==> src/rtl/exec_pkg.sv <==
// rtl/exec_pkg.sv - shared types and constants for the execute/writeback stage
package exec_pkg;

  typedef enum logic [2:0] {
    OP_ADD = 3'd0,
    OP_SUB = 3'd1,
    OP_AND = 3'd2,
    OP_OR  = 3'd3,
    OP_XOR = 3'd4,
    OP_SLL = 3'd5,
    OP_SRL = 3'd6,
    OP_MUL = 3'd7
  } exec_op_t;

  typedef enum logic {
    IDLE = 1'b0,
    MUL  = 1'b1
  } exec_state_t;

  // Only the low nibble of operand B is used as a shift amount
  localparam int SHAMT_W = 4;

endpackage

==> src/rtl/mul_iter.sv <==
// rtl/mul_iter.sv - iterative shift-add multiplier, one partial product per clock
module mul_iter #(
  parameter int width = 9
) (
  input  logic             clk,
  input  logic             rst_n,
  input  logic             start,
  input  logic             abort,
  input  logic [width-1:0] a,
  input  logic [width-1:0] b,
  output logic             done,
  output logic [width-1:0] product,
  output logic             ovf
);

  localparam int CNT_W = $clog2(width);

  logic               busy;
  logic [CNT_W-1:0]   cnt;
  logic [2*width-1:0] acc;
  logic [2*width-1:0] mcand;
  logic [2*width-1:0] acc_next;
  logic [width-1:0]   mplier;

  // The final iteration's partial product is folded in combinationally so the
  // full product is available on the same edge that the counter hits width-1.
  assign acc_next = mplier[0] ? (acc + mcand) : acc;
  assign done     = busy && (cnt == CNT_W'(width - 1));
  assign product  = acc_next[width-1:0];
  assign ovf      = |acc_next[2*width-1:width];

  // Operand latch on start, then one shift-add step per cycle until done
  always_ff @(posedge clk or negedge rst_n) begin
    if (!rst_n) begin
      busy   <= 1'b0;
      cnt    <= '0;
      acc    <= '0;
      mcand  <= '0;
      mplier <= '0;
    end else if (abort) begin
      busy <= 1'b0;
      cnt  <= '0;
      acc  <= '0;
    end else if (start) begin
      busy   <= 1'b1;
      cnt    <= '0;
      acc    <= '0;
      mcand  <= {{width{1'b0}}, a};
      mplier <= b;
    end else if (busy) begin
      acc    <= acc_next;
      mcand  <= mcand << 1;
      mplier <= mplier >> 1;
      cnt    <= done ? '0 : cnt + 1'b1;
      busy   <= !done;
    end
  end

endmodule

==> src/rtl/exec_wb.sv <==
// rtl/exec_wb.sv - execute/writeback stage: ALU, iterative MUL, flags, RF write port
module exec_wb
  import exec_pkg::*;
#(
  parameter int width = 9
) (
  input  logic             clk,
  input  logic             rst_n,
  input  logic             valid_in,
  output logic             ready_out,
  input  logic [2:0]       op,
  input  logic [width-1:0] rs_val,
  input  logic [width-1:0] rt_val,
  input  logic [1:0]       rd_sel,
  input  logic             flush,
  output logic             write,
  output logic [1:0]       rd_addr,
  output logic [width-1:0] rd_in,
  output logic             zero_flag,
  output logic             carry_flag
);

  exec_state_t        state;
  exec_state_t        state_next;
  exec_op_t           op_e;
  logic               accept;
  logic               mul_start;
  logic               mul_abort;
  logic               mul_done;
  logic               mul_commit;
  logic [width-1:0]   mul_product;
  logic               mul_ovf;
  logic [1:0]         rd_lat;
  logic [width-1:0]   alu_res;
  logic               alu_carry;
  logic [SHAMT_W-1:0] shamt;

  assign op_e       = exec_op_t'(op);
  assign ready_out  = (state == IDLE);
  assign accept     = valid_in && ready_out;
  assign mul_start  = accept && (op_e == OP_MUL);
  assign mul_abort  = (state == MUL) && flush;
  assign mul_commit = (state == MUL) && !flush && mul_done;
  assign shamt      = rt_val[SHAMT_W-1:0];

  mul_iter #(.width(width)) u_mul (
    .clk     (clk),
    .rst_n   (rst_n),
    .start   (mul_start),
    .abort   (mul_abort),
    .a       (rs_val),
    .b       (rt_val),
    .done    (mul_done),
    .product (mul_product),
    .ovf     (mul_ovf)
  );

  // State register
  always_ff @(posedge clk or negedge rst_n) begin
    if (!rst_n) state <= IDLE;
    else        state <= state_next;
  end

  // Next state: flush beats a completing MUL so an aborted op never writes
  always_comb begin
    state_next = state;
    case (state)
      IDLE:    if (mul_start) state_next = MUL;
      MUL:     if (flush || mul_done) state_next = IDLE;
      default: state_next = IDLE;
    endcase
  end

  // Single-cycle ALU; logic ops and shifts pass the current carry through
  always_comb begin
    alu_res   = '0;
    alu_carry = carry_flag;
    case (op_e)
      OP_ADD: {alu_carry, alu_res} = {1'b0, rs_val} + {1'b0, rt_val};
      OP_SUB: {alu_carry, alu_res} = {1'b0, rs_val} - {1'b0, rt_val};
      OP_AND: alu_res = rs_val & rt_val;
      OP_OR:  alu_res = rs_val | rt_val;
      OP_XOR: alu_res = rs_val ^ rt_val;
      OP_SLL: alu_res = (int'(shamt) >= width) ? '0 : (rs_val << shamt);
      OP_SRL: alu_res = (int'(shamt) >= width) ? '0 : (rs_val >> shamt);
      default: alu_res = '0;
    endcase
  end

  // Writeback registers: strobe for one cycle, results and flags held otherwise
  always_ff @(posedge clk or negedge rst_n) begin
    if (!rst_n) begin
      write      <= 1'b0;
      rd_addr    <= '0;
      rd_in      <= '0;
      zero_flag  <= 1'b0;
      carry_flag <= 1'b0;
      rd_lat     <= '0;
    end else begin
      write <= 1'b0;
      if (mul_start) rd_lat <= rd_sel;
      if (accept && (op_e != OP_MUL)) begin
        write      <= 1'b1;
        rd_in      <= alu_res;
        rd_addr    <= rd_sel;
        zero_flag  <= (alu_res == '0);
        carry_flag <= alu_carry;
      end else if (mul_commit) begin
        write      <= 1'b1;
        rd_in      <= mul_product;
        rd_addr    <= rd_lat;
        zero_flag  <= (mul_product == '0);
        carry_flag <= mul_ovf;
      end
    end
  end

endmodule

==> config.mk <==
export PLATFORM = asap7
export DESIGN_NAME = exec_wb
export DESIGN_NICKNAME = d
export VERILOG_FILES = /design/src/rtl/exec_pkg.sv /design/src/rtl/mul_iter.sv /design/src/rtl/exec_wb.sv
export SDC_FILE = /design/constraint.sdc
export NUM_CORES = 1
export LEC_CHECK = 0
export BUFFER_PORTS_ARGS = -buffer_cell BUFx3_ASAP7_75t_R
export CORE_ASPECT_RATIO = 1.5
export CORE_MARGIN = 3
export CORE_UTILIZATION = 40
export CORNER = WC
export DETAILED_ROUTE_END_ITERATION = 10
export MAX_ROUTING_LAYER = M5
export PLACE_DENSITY_LB_ADDON = 0.3
export SYNTH_ARGS = -nofsm -noshare
export SYNTH_HDL_FRONTEND = slang
export SYNTH_SLANG_ARGS = --single-unit
==> constraint.sdc <==
# times in ps, capacitances in fF
create_clock -name clk -period 1282 [get_ports clk]
set_clock_uncertainty 15 [all_clocks]
set_input_delay 128.2 -clock clk [delete_from_list [all_inputs] [get_ports clk]]
set_output_delay 128.2 -clock clk [all_outputs]
set_load 5 [all_outputs]
==> results of run 1 <==
## critical path: stages
cell and delay [ps]:
BUFx3 64, AND2x2 63, FAx1 32, INVx1 36
FAx1 45, INVx1 36, MAJx2 50, MAJx2 47
MAJx2 45, MAJx2 45, FAx1 70, AO32x1 54
OR4x1 62, OR4x1 66, NOR3x1 21, AND4x1 49
OA31x2 40
## synthesized netlist by cell type (4+ instances only)
cell type    instances
INVx1               72
DFFASRHQNx1         67
BUFx2               56
OA211x2             47
NAND2x1             40
AO21x1              35
OR2x2               35
OR3x1               35
MAJx2               34
OAI22x1             24
XNOR2x2             22
AND2x2              20
AO32x1              20
AOI21x1             20
XOR2x2              20
NOR2x1              19
OA21x2              19
AND3x1              17
OAI21x1             13
OR4x1               13
BUFx3                9
AO221x1              8
FAx1                 8
AOI211x1             7
XNOR2x1              6
AND4x1               5
NAND3x1              4
NOR3x1               4
OA22x2               4
## cells by family after synthesis
kind of cell	count (synthesis)	synth area share [%]
xor+xnor	48	8.408
simple gates	199	19.97
other cells	1	0.04724
buf+inv	141	9.258
flops	67	27.43
compound gates	213	28.31
fa+ha+maj	42	6.582
## worst max-delay path by stage
stage | to | depth (start not counted) | slack, ps | startpoint
after floorplan | zero_flag | 18 | 306 | rt_val[0]
after global placement | zero_flag | 17 | 287 | rt_val[0]
after detailed placement | zero_flag | 17 | 278 | rt_val[0]
after CTS | zero_flag | 17 | 381 | rt_val[0]
after global routing | zero_flag | 17 | 352 | rt_val[0]
final | zero_flag | 17 | 372 | rt_val[0]
## layout make-up
cell class / count / area [µm²] / area share, %
clock inverter: 7 / 1.137 / 1.133
clock buffer: 9 / 0.9185 / 0.9149
tie: 67 / 2.931 / 2.919
timing repair buffer: 51 / 4.316 / 4.299
inverter: 72 / 3.149 / 3.137
multi-input combinational: 502 / 58.58 / 58.35
sequential: 67 / 25.40 / 25.30
tap: 136 / 3.966 / 3.950
## power by group through the flow
stage	Combinational [mW]	Clock, mW	Sequential [mW]
after detailed placement	0.227	0	0.102
after global placement	0.226	0	0.102
after floorplan	0.225	0	0.0872
after CTS	0.227	0.0346	0.100
after global routing	0.238	0.0363	0.102
final	0.228	0.0340	0.100
## flip-flops by register name (all words and copies together), names as in the netlist
signal,cells
carry_flag,1
rd_addr,2
rd_in,9
rd_lat,2
state,1
u_mul.acc,18
u_mul.busy,1
u_mul.cnt,4
u_mul.mcand,18
u_mul.mplier,9
write,1
zero_flag,1
## cell usage in the layout (no fill, tap or decap), drive strengths merged, types with 2 or more instances in the layout
master / count
INV: 77
DFFASRHQN: 67
TIEHI: 67
BUF: 60
OA211: 47
NAND2: 40
OR2: 35
OR3: 35
AO21: 35
MAJ: 34
XNOR2: 28
OAI22: 24
AND2: 21
AO32: 20
XOR2: 20
AOI21: 20
NOR2: 19
OA21: 19
AND3: 17
OAI21: 13
OR4: 13
AO221: 8
FA: 8
AOI211: 7
AND4: 5
OA22: 4
NAND3: 4
NOR3: 4
OR5: 3
AND5: 3
AO33: 3
OA222: 2
AO211: 2
AOI221: 2
OA221: 2
OA31: 2
CKINVDC: 2
## routing by layer
metal	wire length (µm)	part of all wire (%)
M2	745	33
M3	1316	58
M4	152	6.7
M5	66	2.9
M6	0	0
M7	0	0
## metrics by stage
stage          setup slack (ps)  instance area, µm²  utilization (%)
2_1_floorplan             306.1               95.48                -
3_3_place_gp              286.5               98.34            43.31
3_5_place_dp              278.2               98.34            43.31
4_1_cts                   380.9               100.4            44.22
5_1_grt                   352.0               100.4            44.22
6_report                  372.4               100.4            44.22
==> results.sh, run 1 <==
export IMPL_grtUsagem3_pct=14.26
export IMPL_route_detailed_drc=0
export IMPL_period_needed_ps=909.6
export IMPL_clockRootBuffer="BUFx4"
export IMPL_p_clk_share_pct=9.4
export IMPL_wl_per_cell_um=2.504
export IMPL_power_switching_uw=160.0
export IMPL_cap_viol_max_count=0
export IMPL_synth_seq_cells=67
export IMPL_drt_iter0_drc=155
export IMPL_fillers=1241
export IMPL_drive_above_1_share_pct=36.26
export IMPL_slew_headroom_pct=27.81
export IMPL_pwr_share_seq_pct=27.7
export IMPL_clkLatencyLatePin_ps=96
export IMPL_place_gp_congestion=0.6050
export IMPL_numCtsBuffers=9
export IMPL_finalSetupTns_ps=0
export IMPL_rrSetupSlack_ps=559
export IMPL_grt_pass1_vias=6239
export IMPL_cp_arrival_ps=958
export IMPL_clkTransAtPathRegs_ps=39
export IMPL_yosys_warnings=1
export IMPL_clock_sinks=67
export IMPL_power_density_mw_per_mm2=3604
export IMPL_ir_worst_vdd_uv=1071
export IMPL_placed_cells=895
export IMPL_ant_nets=0
export IMPL_crit_path_end_kind="register"
export IMPL_use_m2_pct=11.00
export IMPL_yosys_top_cells_area="DFFASRHQNx1 (27%), OA211x2 (5.9%), MAJx2 (4.8%)"
export IMPL_cellLeakagePower_nw=918.6
export IMPL_required_ps=1331
export IMPL_clockBufferDepth=2
export IMPL_drt_pass1_iterations=4
export IMPL_comb_power_share_pct=62.9
export IMPL_cts_repair_resized=0
export IMPL_regToRegEndpoint="carry_flag"
export IMPL_grt_max_degree=39
export IMPL_synthFlopType="DFFASRHQNx1"
export IMPL_port_buffers=41
export IMPL_total_power_uw=361.9
export IMPL_hold_ws_ps=29.86
export IMPL_synthDominantCellAreaShare_pct=27.43
export IMPL_m4_usage_pct=1.145
export IMPL_fp_dieW_um=18.42
export IMPL_period_share_pct=70.95
export IMPL_grt_first_pass_wirelength_um=3458
export IMPL_wirelength_um=2281
export IMPL_cts_htree_levels=3
export IMPL_ios=42
export IMPL_grt_ovfl_total=0
export IMPL_viasPerCell=7.582
export IMPL_cts_tree="done"
export IMPL_start_util_pct=40.78
export IMPL_worstHoldPathType="in2async"
export IMPL_setup_viol=0
export IMPL_synth_distinct_cells=44
export IMPL_rows=68
export IMPL_post_cts_setup_buffer_count=0
export IMPL_max_slew_worst_pin_slew_ps=231.0
export IMPL_drv_slew=0
export IMPL_ys_async_sr_fraction_pct=100.0
export IMPL_r2r_start="u_mul.mcand[0]"
export IMPL_internal_power_uw=200.9
export IMPL_rsz0062_at_grt="no"
export IMPL_swShare_pct=44.22
export IMPL_yosysTopAreaCell="DFFASRHQNx1"
export IMPL_worstSetupPathType="in2reg"
export IMPL_max_clock_freq_ghz=1.099
export IMPL_syn2layout_area_growth_pct=8.424
export IMPL_syn_avg_cell_area_um2=0.1302
export IMPL_hold_violations=0
export IMPL_reg2regPathDepth=11
export IMPL_layout_cells_non_filler=911
export IMPL_chipHeight_um=24.63
export IMPL_via_count=6907
export IMPL_cts_hold_buffers=0
export IMPL_worst_setup_path_start_kind="input pin"
export IMPL_num_nets_final=805
export IMPL_status="complete, no violations"
export IMPL_seq_area_frac_synth_pct=27.43
export IMPL_grtUsageTotal_pct=7.665
export IMPL_core_um2=227.0
export IMPL_top_usage_layer="M3"
export IMPL_n_antenna_cell=0
export IMPL_netlist_area_um2=92.60
export IMPL_synthCells=711
export IMPL_cp_max_fo=38
export IMPL_post_dp_hpwl_um=1792
export IMPL_die_area_um2=453.8
(Power assumes the default switching activity.)
==> run 2, diff against run 1 <==
==> constraint.sdc (replaced) <==
# times in ps, capacitances in fF
create_clock -name clk -period 760 [get_ports clk]
set_clock_uncertainty 15 [all_clocks]
set_input_delay 76 -clock clk [delete_from_list [all_inputs] [get_ports clk]]
set_output_delay 76 -clock clk [all_outputs]
set_load 5 [all_outputs]
==> run 2 against run 1 <==
  * Routed wire length rose by 1.4%
  * Die area did not move
  * First-iteration DRC count fell by 7.7%
  * Critical path type unchanged
  * Critical endpoint unchanged
  * Largest power group unchanged
==> results.sh, run 2 (same netlist as run 1, synthesis figures left out) <==
export IMPL_die_area_um2=453.8
export IMPL_clkLatencyLatePin_ps=96
export IMPL_place_gp_congestion=0.6219
export IMPL_syn2layout_area_growth_pct=11.23
export IMPL_drv_slew=0
export IMPL_reg_top3="u_mul.acc: 18 flops, u_mul.mcand: 18 flops"
export IMPL_drt_iter0_drc=143
export IMPL_cts_tree="done"
export IMPL_setup_viol=0
export IMPL_num_nets_final=843
export IMPL_cp_max_fo=4
export IMPL_clock_sinks=67
export IMPL_rows=68
export IMPL_status="complete, no violations"
export IMPL_wl_per_cell_um=2.436
export IMPL_slew_headroom_pct=32.50
export IMPL_drive_above_1_share_pct=39.36
export IMPL_required_ps=809
export IMPL_period_share_pct=98.99
export IMPL_fin_ws_ps=7.648
export IMPL_crit_chain="BUFx3, BUFx3, NAND2x1, INVx1, MAJx2, MAJx2, MAJx2, MAJx2, MAJx2, MAJx2, INVx1, FAx1, AO32x1, OR4x1, OR4x1, NOR3x1, AND4x1, OA31x2"
export IMPL_max_stage_delay_ps=65
export IMPL_worst_setup_path_start_kind="input pin"
export IMPL_period_needed_ps=752.4
export IMPL_cap_viol_max_count=0
export IMPL_path_common_cell="MAJx2"
export IMPL_via_count=7091
export IMPL_clockRootBuffer="BUFx4"
export IMPL_fillers=1239
export IMPL_drt_pass1_iterations=4
export IMPL_route_detailed_drc=0
export IMPL_clockBufferDepth=2
export IMPL_worstHoldPathType="in2async"
export IMPL_ant_nets=0
export IMPL_grtUsageTotal_pct=7.873
export IMPL_fp_dieW_um=18.42
export IMPL_start_util_pct=40.78
export IMPL_layout_common_cells="INVx1 (71), DFFASRHQNx1 (67), TIEHIx1 (67)"
export IMPL_post_dp_hpwl_um=1828
export IMPL_grt_max_degree=44
export IMPL_cellLeakagePower_nw=958.2
export IMPL_cts_htree_levels=3
export IMPL_wirelength_um=2312
export IMPL_n_antenna_cell=0
export IMPL_grt_first_pass_wirelength_um=3531
export IMPL_crit_path_end_kind="register"
export IMPL_hold_violations=0
export IMPL_numCtsBuffers=9
export IMPL_grt_ovfl_total=0
export IMPL_ios=42
export IMPL_max_clock_freq_ghz=1.329
export IMPL_total_power_uw=609.6
export IMPL_cpMaxStageDelayCell="OR4x1"
export IMPL_cp_arrival_ps=801
export IMPL_final_common_cell="INVx1"
export IMPL_grt_pass1_vias=6437
export IMPL_clkTransAtPathRegs_ps=40
export IMPL_port_buffers=41
export IMPL_chipHeight_um=24.63
export IMPL_ir_worst_vdd_uv=1523
export IMPL_viasPerCell=7.472
export IMPL_power_density_mw_per_mm2=5919
export IMPL_rsz0062_at_grt="yes"
export IMPL_layout_cells_non_filler=949
export IMPL_pre_cts_slack_ps=-104.8
export IMPL_core_um2=227.0
export IMPL_max_slew_worst_pin_slew_ps=216.0
export IMPL_placed_cells=926
export IMPL_hold_ws_ps=15.53
export IMPL_worstSetupPathType="in2reg"
[run 2: per-stage QoR]
step | TNS (ps) | util, % | area, µm²
after floorplan | -105.0 | - | 95.91
after global placement | -94.26 | 44.35 | 100.7
after detailed placement | -109.0 | 44.35 | 100.7
after CTS | 0 | 45.28 | 102.8
after global routing | -7.981 | 45.36 | 103.0
final | 0 | 45.36 | 103.0
[run 2: repair_timing]
| action | in CTS | in global routing |
|---|---|---|
| gates resized for setup | 0 | 2 |
| setup buffers | 1 | 2 |
| endpoints found under the setup margin | 1 | 1 |
| cloned | 0 | 0 |
| hold buffers | 4 | 0 |
| pin swaps | 1 | 6 |
| hold endpoints to repair | 46 | 0 |
[run 2: per-layer routing]
| metal | up-vias | GRT usage [%] | wire, µm |
|---|---|---|---|
| M7 | - | - | 0 |
| M6 | 0 | - | 0 |
| M5 | 0 | 2.023 | 85 |
| M4 | 62 | 1.231 | 150 |
| M3 | 351 | 14.85 | 1369 |
| M2 | 4053 | 10.69 | 706 |
| M1 | 2625 | - | - |
[run 2: final timing paths]
path                       cells past startpoint       startpoint         endpoint  slack (ps)
max                                           18        rt_val[0]        zero_flag           8
min                                            2            rst_n  u_mul.mplier[2]          16
max reg2reg                                   11     u_mul.acc[0]       carry_flag          61
min reg2reg                                    1  u_mul.mplier[4]  u_mul.mplier[4]          67
max in group asynchronous                      3            rst_n        rd_lat[0]         516
min in group clk                               3        rd_sel[1]        rd_lat[1]          19
[run 2: final cells by class]
cell class | instances | area, µm² | area share (%)
Multi-Input combinational cell | 502 | 58.64 | 56.94
Sequential cell | 67 | 25.40 | 24.66
Inverter | 72 | 3.164 | 3.072
Tie cell | 67 | 2.931 | 2.845
Clock buffer | 9 | 0.9185 | 0.8918
Clock inverter | 7 | 0.8311 | 0.8069
Tap cell | 136 | 3.966 | 3.851
Timing Repair Buffer | 89 | 7.144 | 6.937
[run 2: critical path: cells and delay by family]
family / cells / cell delay (ps)
and+or+nand+nor: 5 / 213
adders and majority gates: 7 / 320
AOI/OAI and AO/OA: 2 / 96
buffers and inverters: 4 / 95
[run 2: report_power, final]
| part | internal (mW) | switching [mW] |
|---|---|---|
| clock network | 0.0206 | 0.0334 |
| registers | 0.120 | 0.0486 |
| logic | 0.200 | 0.186 |
==> run 3, diff against run 2 <==
--- a/config.mk
+++ b/config.mk
@@ -5,12 +5,12 @@
 export SDC_FILE = /design/constraint.sdc
 export NUM_CORES = 1
 export LEC_CHECK = 0
-export BUFFER_PORTS_ARGS = -buffer_cell BUFx3_ASAP7_75t_R
 export CORE_ASPECT_RATIO = 1.5
 export CORE_MARGIN = 3
 export CORE_UTILIZATION = 40
 export CORNER = WC
 export DETAILED_ROUTE_END_ITERATION = 10
+export DONT_BUFFER_PORTS = 1
 export MAX_ROUTING_LAYER = M5
 export PLACE_DENSITY_LB_ADDON = 0.3
 export SYNTH_ARGS = -nofsm -noshare
==> run 3 against run 2 <==
  * Register-to-register slack better by 5 ps
  * Power decreased by 2.1%
  * Via count shrank 2.9%
  * Routed wire length down 0.13%
  * Clock power is essentially flat
  * Hold slack got worse by 9.5 ps
  * First-iteration DRC count rose by 33%
  * Cell count shrank 5.1%
  * Design area fell by 3.9%
  * Critical path depth down 1
  * Sequential share of layout area rose by 1.0 points
  * Flip-flop and latch count unchanged
  * Critical endpoint unchanged
==> results.sh, run 3 (same netlist as run 1, synthesis figures left out) <==
export IMPL_period_needed_ps=730.8
export IMPL_setup_viol=0
export IMPL_rrSetupSlack_ps=66
export IMPL_start_util_pct=40.78
export IMPL_layout_common_cells="INVx1 (72), DFFASRHQNx1 (67), TIEHIx1 (67)"
export IMPL_max_stage_delay_ps=77
export IMPL_route_detailed_drc=0
export IMPL_rows=68
export IMPL_via_count=6884
export IMPL_cts_tree="done"
export IMPL_max_slew_worst_pin_slew_ps=205.1
export IMPL_cts_htree_levels=3
export IMPL_fp_dieW_um=18.42
export IMPL_power_switching_uw=261.2
export IMPL_fin_area_um2=98.93
export IMPL_chipHeight_um=24.63
export IMPL_cellLeakagePower_nw=888.8
export IMPL_post_cts_setup_buffer_count=0
export IMPL_clock_sinks=67
export IMPL_clkLatencyLatePin_ps=95
export IMPL_ant_nets=0
export IMPL_m2Wirelength_um=714
export IMPL_worstHoldEndpoint="state"
export IMPL_grt_max_degree=68
export IMPL_finalSetupTns_ps=0
export IMPL_whs_path_depth=3
export IMPL_power_density_mw_per_mm2=6034
export IMPL_n_antenna_cell=0
export IMPL_r2r_start="u_mul.acc[1]"
export IMPL_p_clk_share_pct=9.0
export IMPL_regToRegEndpoint="carry_flag"
export IMPL_wirelength_um=2309
export IMPL_ios=42
export IMPL_worst_setup_path_start_kind="input pin"
export IMPL_min_from="flush"
export IMPL_placed_area_um2=95.98
export IMPL_place_gp_congestion=0.6277
export IMPL_swShare_pct=43.75
export IMPL_drt_iter0_drc=190
export IMPL_worstSetupPathType="in2reg"
export IMPL_cpMaxStageDelayCell="FAx1"
export IMPL_crit_chain="INVx1, AND2x4, FAx1, INVx1, FAx1, INVx1, MAJx2, MAJx2, MAJx2, MAJx2, FAx1, AO32x1, OR4x1, OR4x1, NOR3x1, AND4x1, OA31x2"
export IMPL_pwr_share_seq_pct=28.0
export IMPL_rsz0062_at_grt="no"
export IMPL_comb_power_share_pct=62.9
export IMPL_status="complete, no violations"
export IMPL_grtUsageTotal_pct=7.864
export IMPL_internal_power_uw=334.8
export IMPL_required_ps=809
export IMPL_num_nets_final=795
export IMPL_grt_pass1_vias=6341
export IMPL_cp_arrival_ps=780
export IMPL_worstHoldPathType="in2reg"
export IMPL_crit_path_end_kind="register"
export IMPL_core_um2=227.0
export IMPL_drive_above_1_share_pct=35.42
export IMPL_viasPerCell=7.640
export IMPL_cp_max_fo=5
export IMPL_fin_ws_ps=29.19
export IMPL_clockRootBuffer="BUFx4"
export IMPL_clockBufferDepth=2
export IMPL_wl_m3_um=1298
export IMPL_grt_ovfl_total=0
export IMPL_cap_viol_max_count=0
export IMPL_slew_headroom_pct=35.91
export IMPL_grt_first_pass_wirelength_um=3520
export IMPL_numCtsBuffers=9
export IMPL_max_clock_freq_ghz=1.368
export IMPL_wl_per_cell_um=2.563
export IMPL_syn2layout_area_growth_pct=6.833
export IMPL_clkTransAtPathRegs_ps=35
export IMPL_hold_violations=0
export IMPL_ir_worst_vdd_uv=1409
export IMPL_final_common_cell="INVx1"
export IMPL_drv_slew=0
export IMPL_reg2regPathDepth=11
export IMPL_period_share_pct=96.16
export IMPL_drt_pass1_iterations=4
export IMPL_port_buffers=0
export IMPL_path_common_cell="MAJx2"
export IMPL_pre_cts_slack_ps=-74.04
export IMPL_reg_top3="u_mul.acc: 18 flops, u_mul.mcand: 18 flops"
export IMPL_route_m4_wl_um=193
export IMPL_die_area_um2=453.8
export IMPL_post_dp_hpwl_um=1809
run 3: changes by cell type in the layout (fill, tap and decap cells not counted), sizes merged:
cell  before  now
BUF       98   50
run 3: per-stage QoR:
stage	cells	hold WS (ps)	util [%]	power, mW
floorplan	777	32.75	-	0.5260
global placement	870	36.98	42.27	0.5361
detailed placement	870	36.90	42.27	0.5406
CTS	898	0.5244	43.48	0.5980
global route	901	3.639	43.57	0.6220
finish	901	6.020	43.57	0.5969
run 3: layout make-up:
cell class	count	area (µm²)
timing repair buffer	41	3.091
tap	136	3.966
tie	67	2.931
fill	1153	128.1
multi-input combinational	502	58.64
inverter	72	3.149
sequential	67	25.40
clock buffer	9	0.9185
clock inverter	7	0.8311
run 3: how the worst max path moves through the flow:
stage | start | end | slack (ps) | cells after the start
6_report | rs_val[0] | zero_flag | 29 | 17
5_1_grt | rs_val[0] | zero_flag | 2 | 17
4_1_cts | rs_val[0] | zero_flag | 27 | 17
3_5_place_dp | rs_val[0] | zero_flag | -74 | 17
3_3_place_gp | rs_val[0] | zero_flag | -66 | 17
2_1_floorplan | rt_val[0] | zero_flag | -103 | 18
run 3: power groups by stage:
stage                     registers, mW  logic [mW]  clock network (mW)
final                             0.167       0.376              0.0539
after global routing              0.171       0.394              0.0575
after CTS                         0.167       0.376              0.0548
after detailed placement          0.169       0.371                   0
after global placement            0.168       0.368                   0
after floorplan                   0.147       0.379                   0
run 3: worst max-delay path, delay by kind of cell:
family / cells / cell delay, ps
adder cells (fa/ha/maj): 7 / 322
AO/OA/AOI/OAI: 2 / 95
AND/OR/NAND/NOR: 5 / 216
buffers and inverters: 3 / 69
run 3: timing repair:
item | CTS | global route
hold endpoints to repair | 77 | 10
hold buffers | 12 | 3
setup endpoints to repair | 0 | 1
run 3: layer usage:
| metal | vias to the layer above | part of all wire (%) | GRT usage [%] |
|---|---|---|---|
| M3 | 379 | 56 | 13.94 |
| M2 | 3919 | 31 | 11.13 |
| M6 | 0 | 0 | - |
| M7 | - | 0 | - |
| M4 | 59 | 8.4 | 1.632 |
| M5 | 0 | 4.4 | 2.291 |
| M1 | 2527 | - | - |
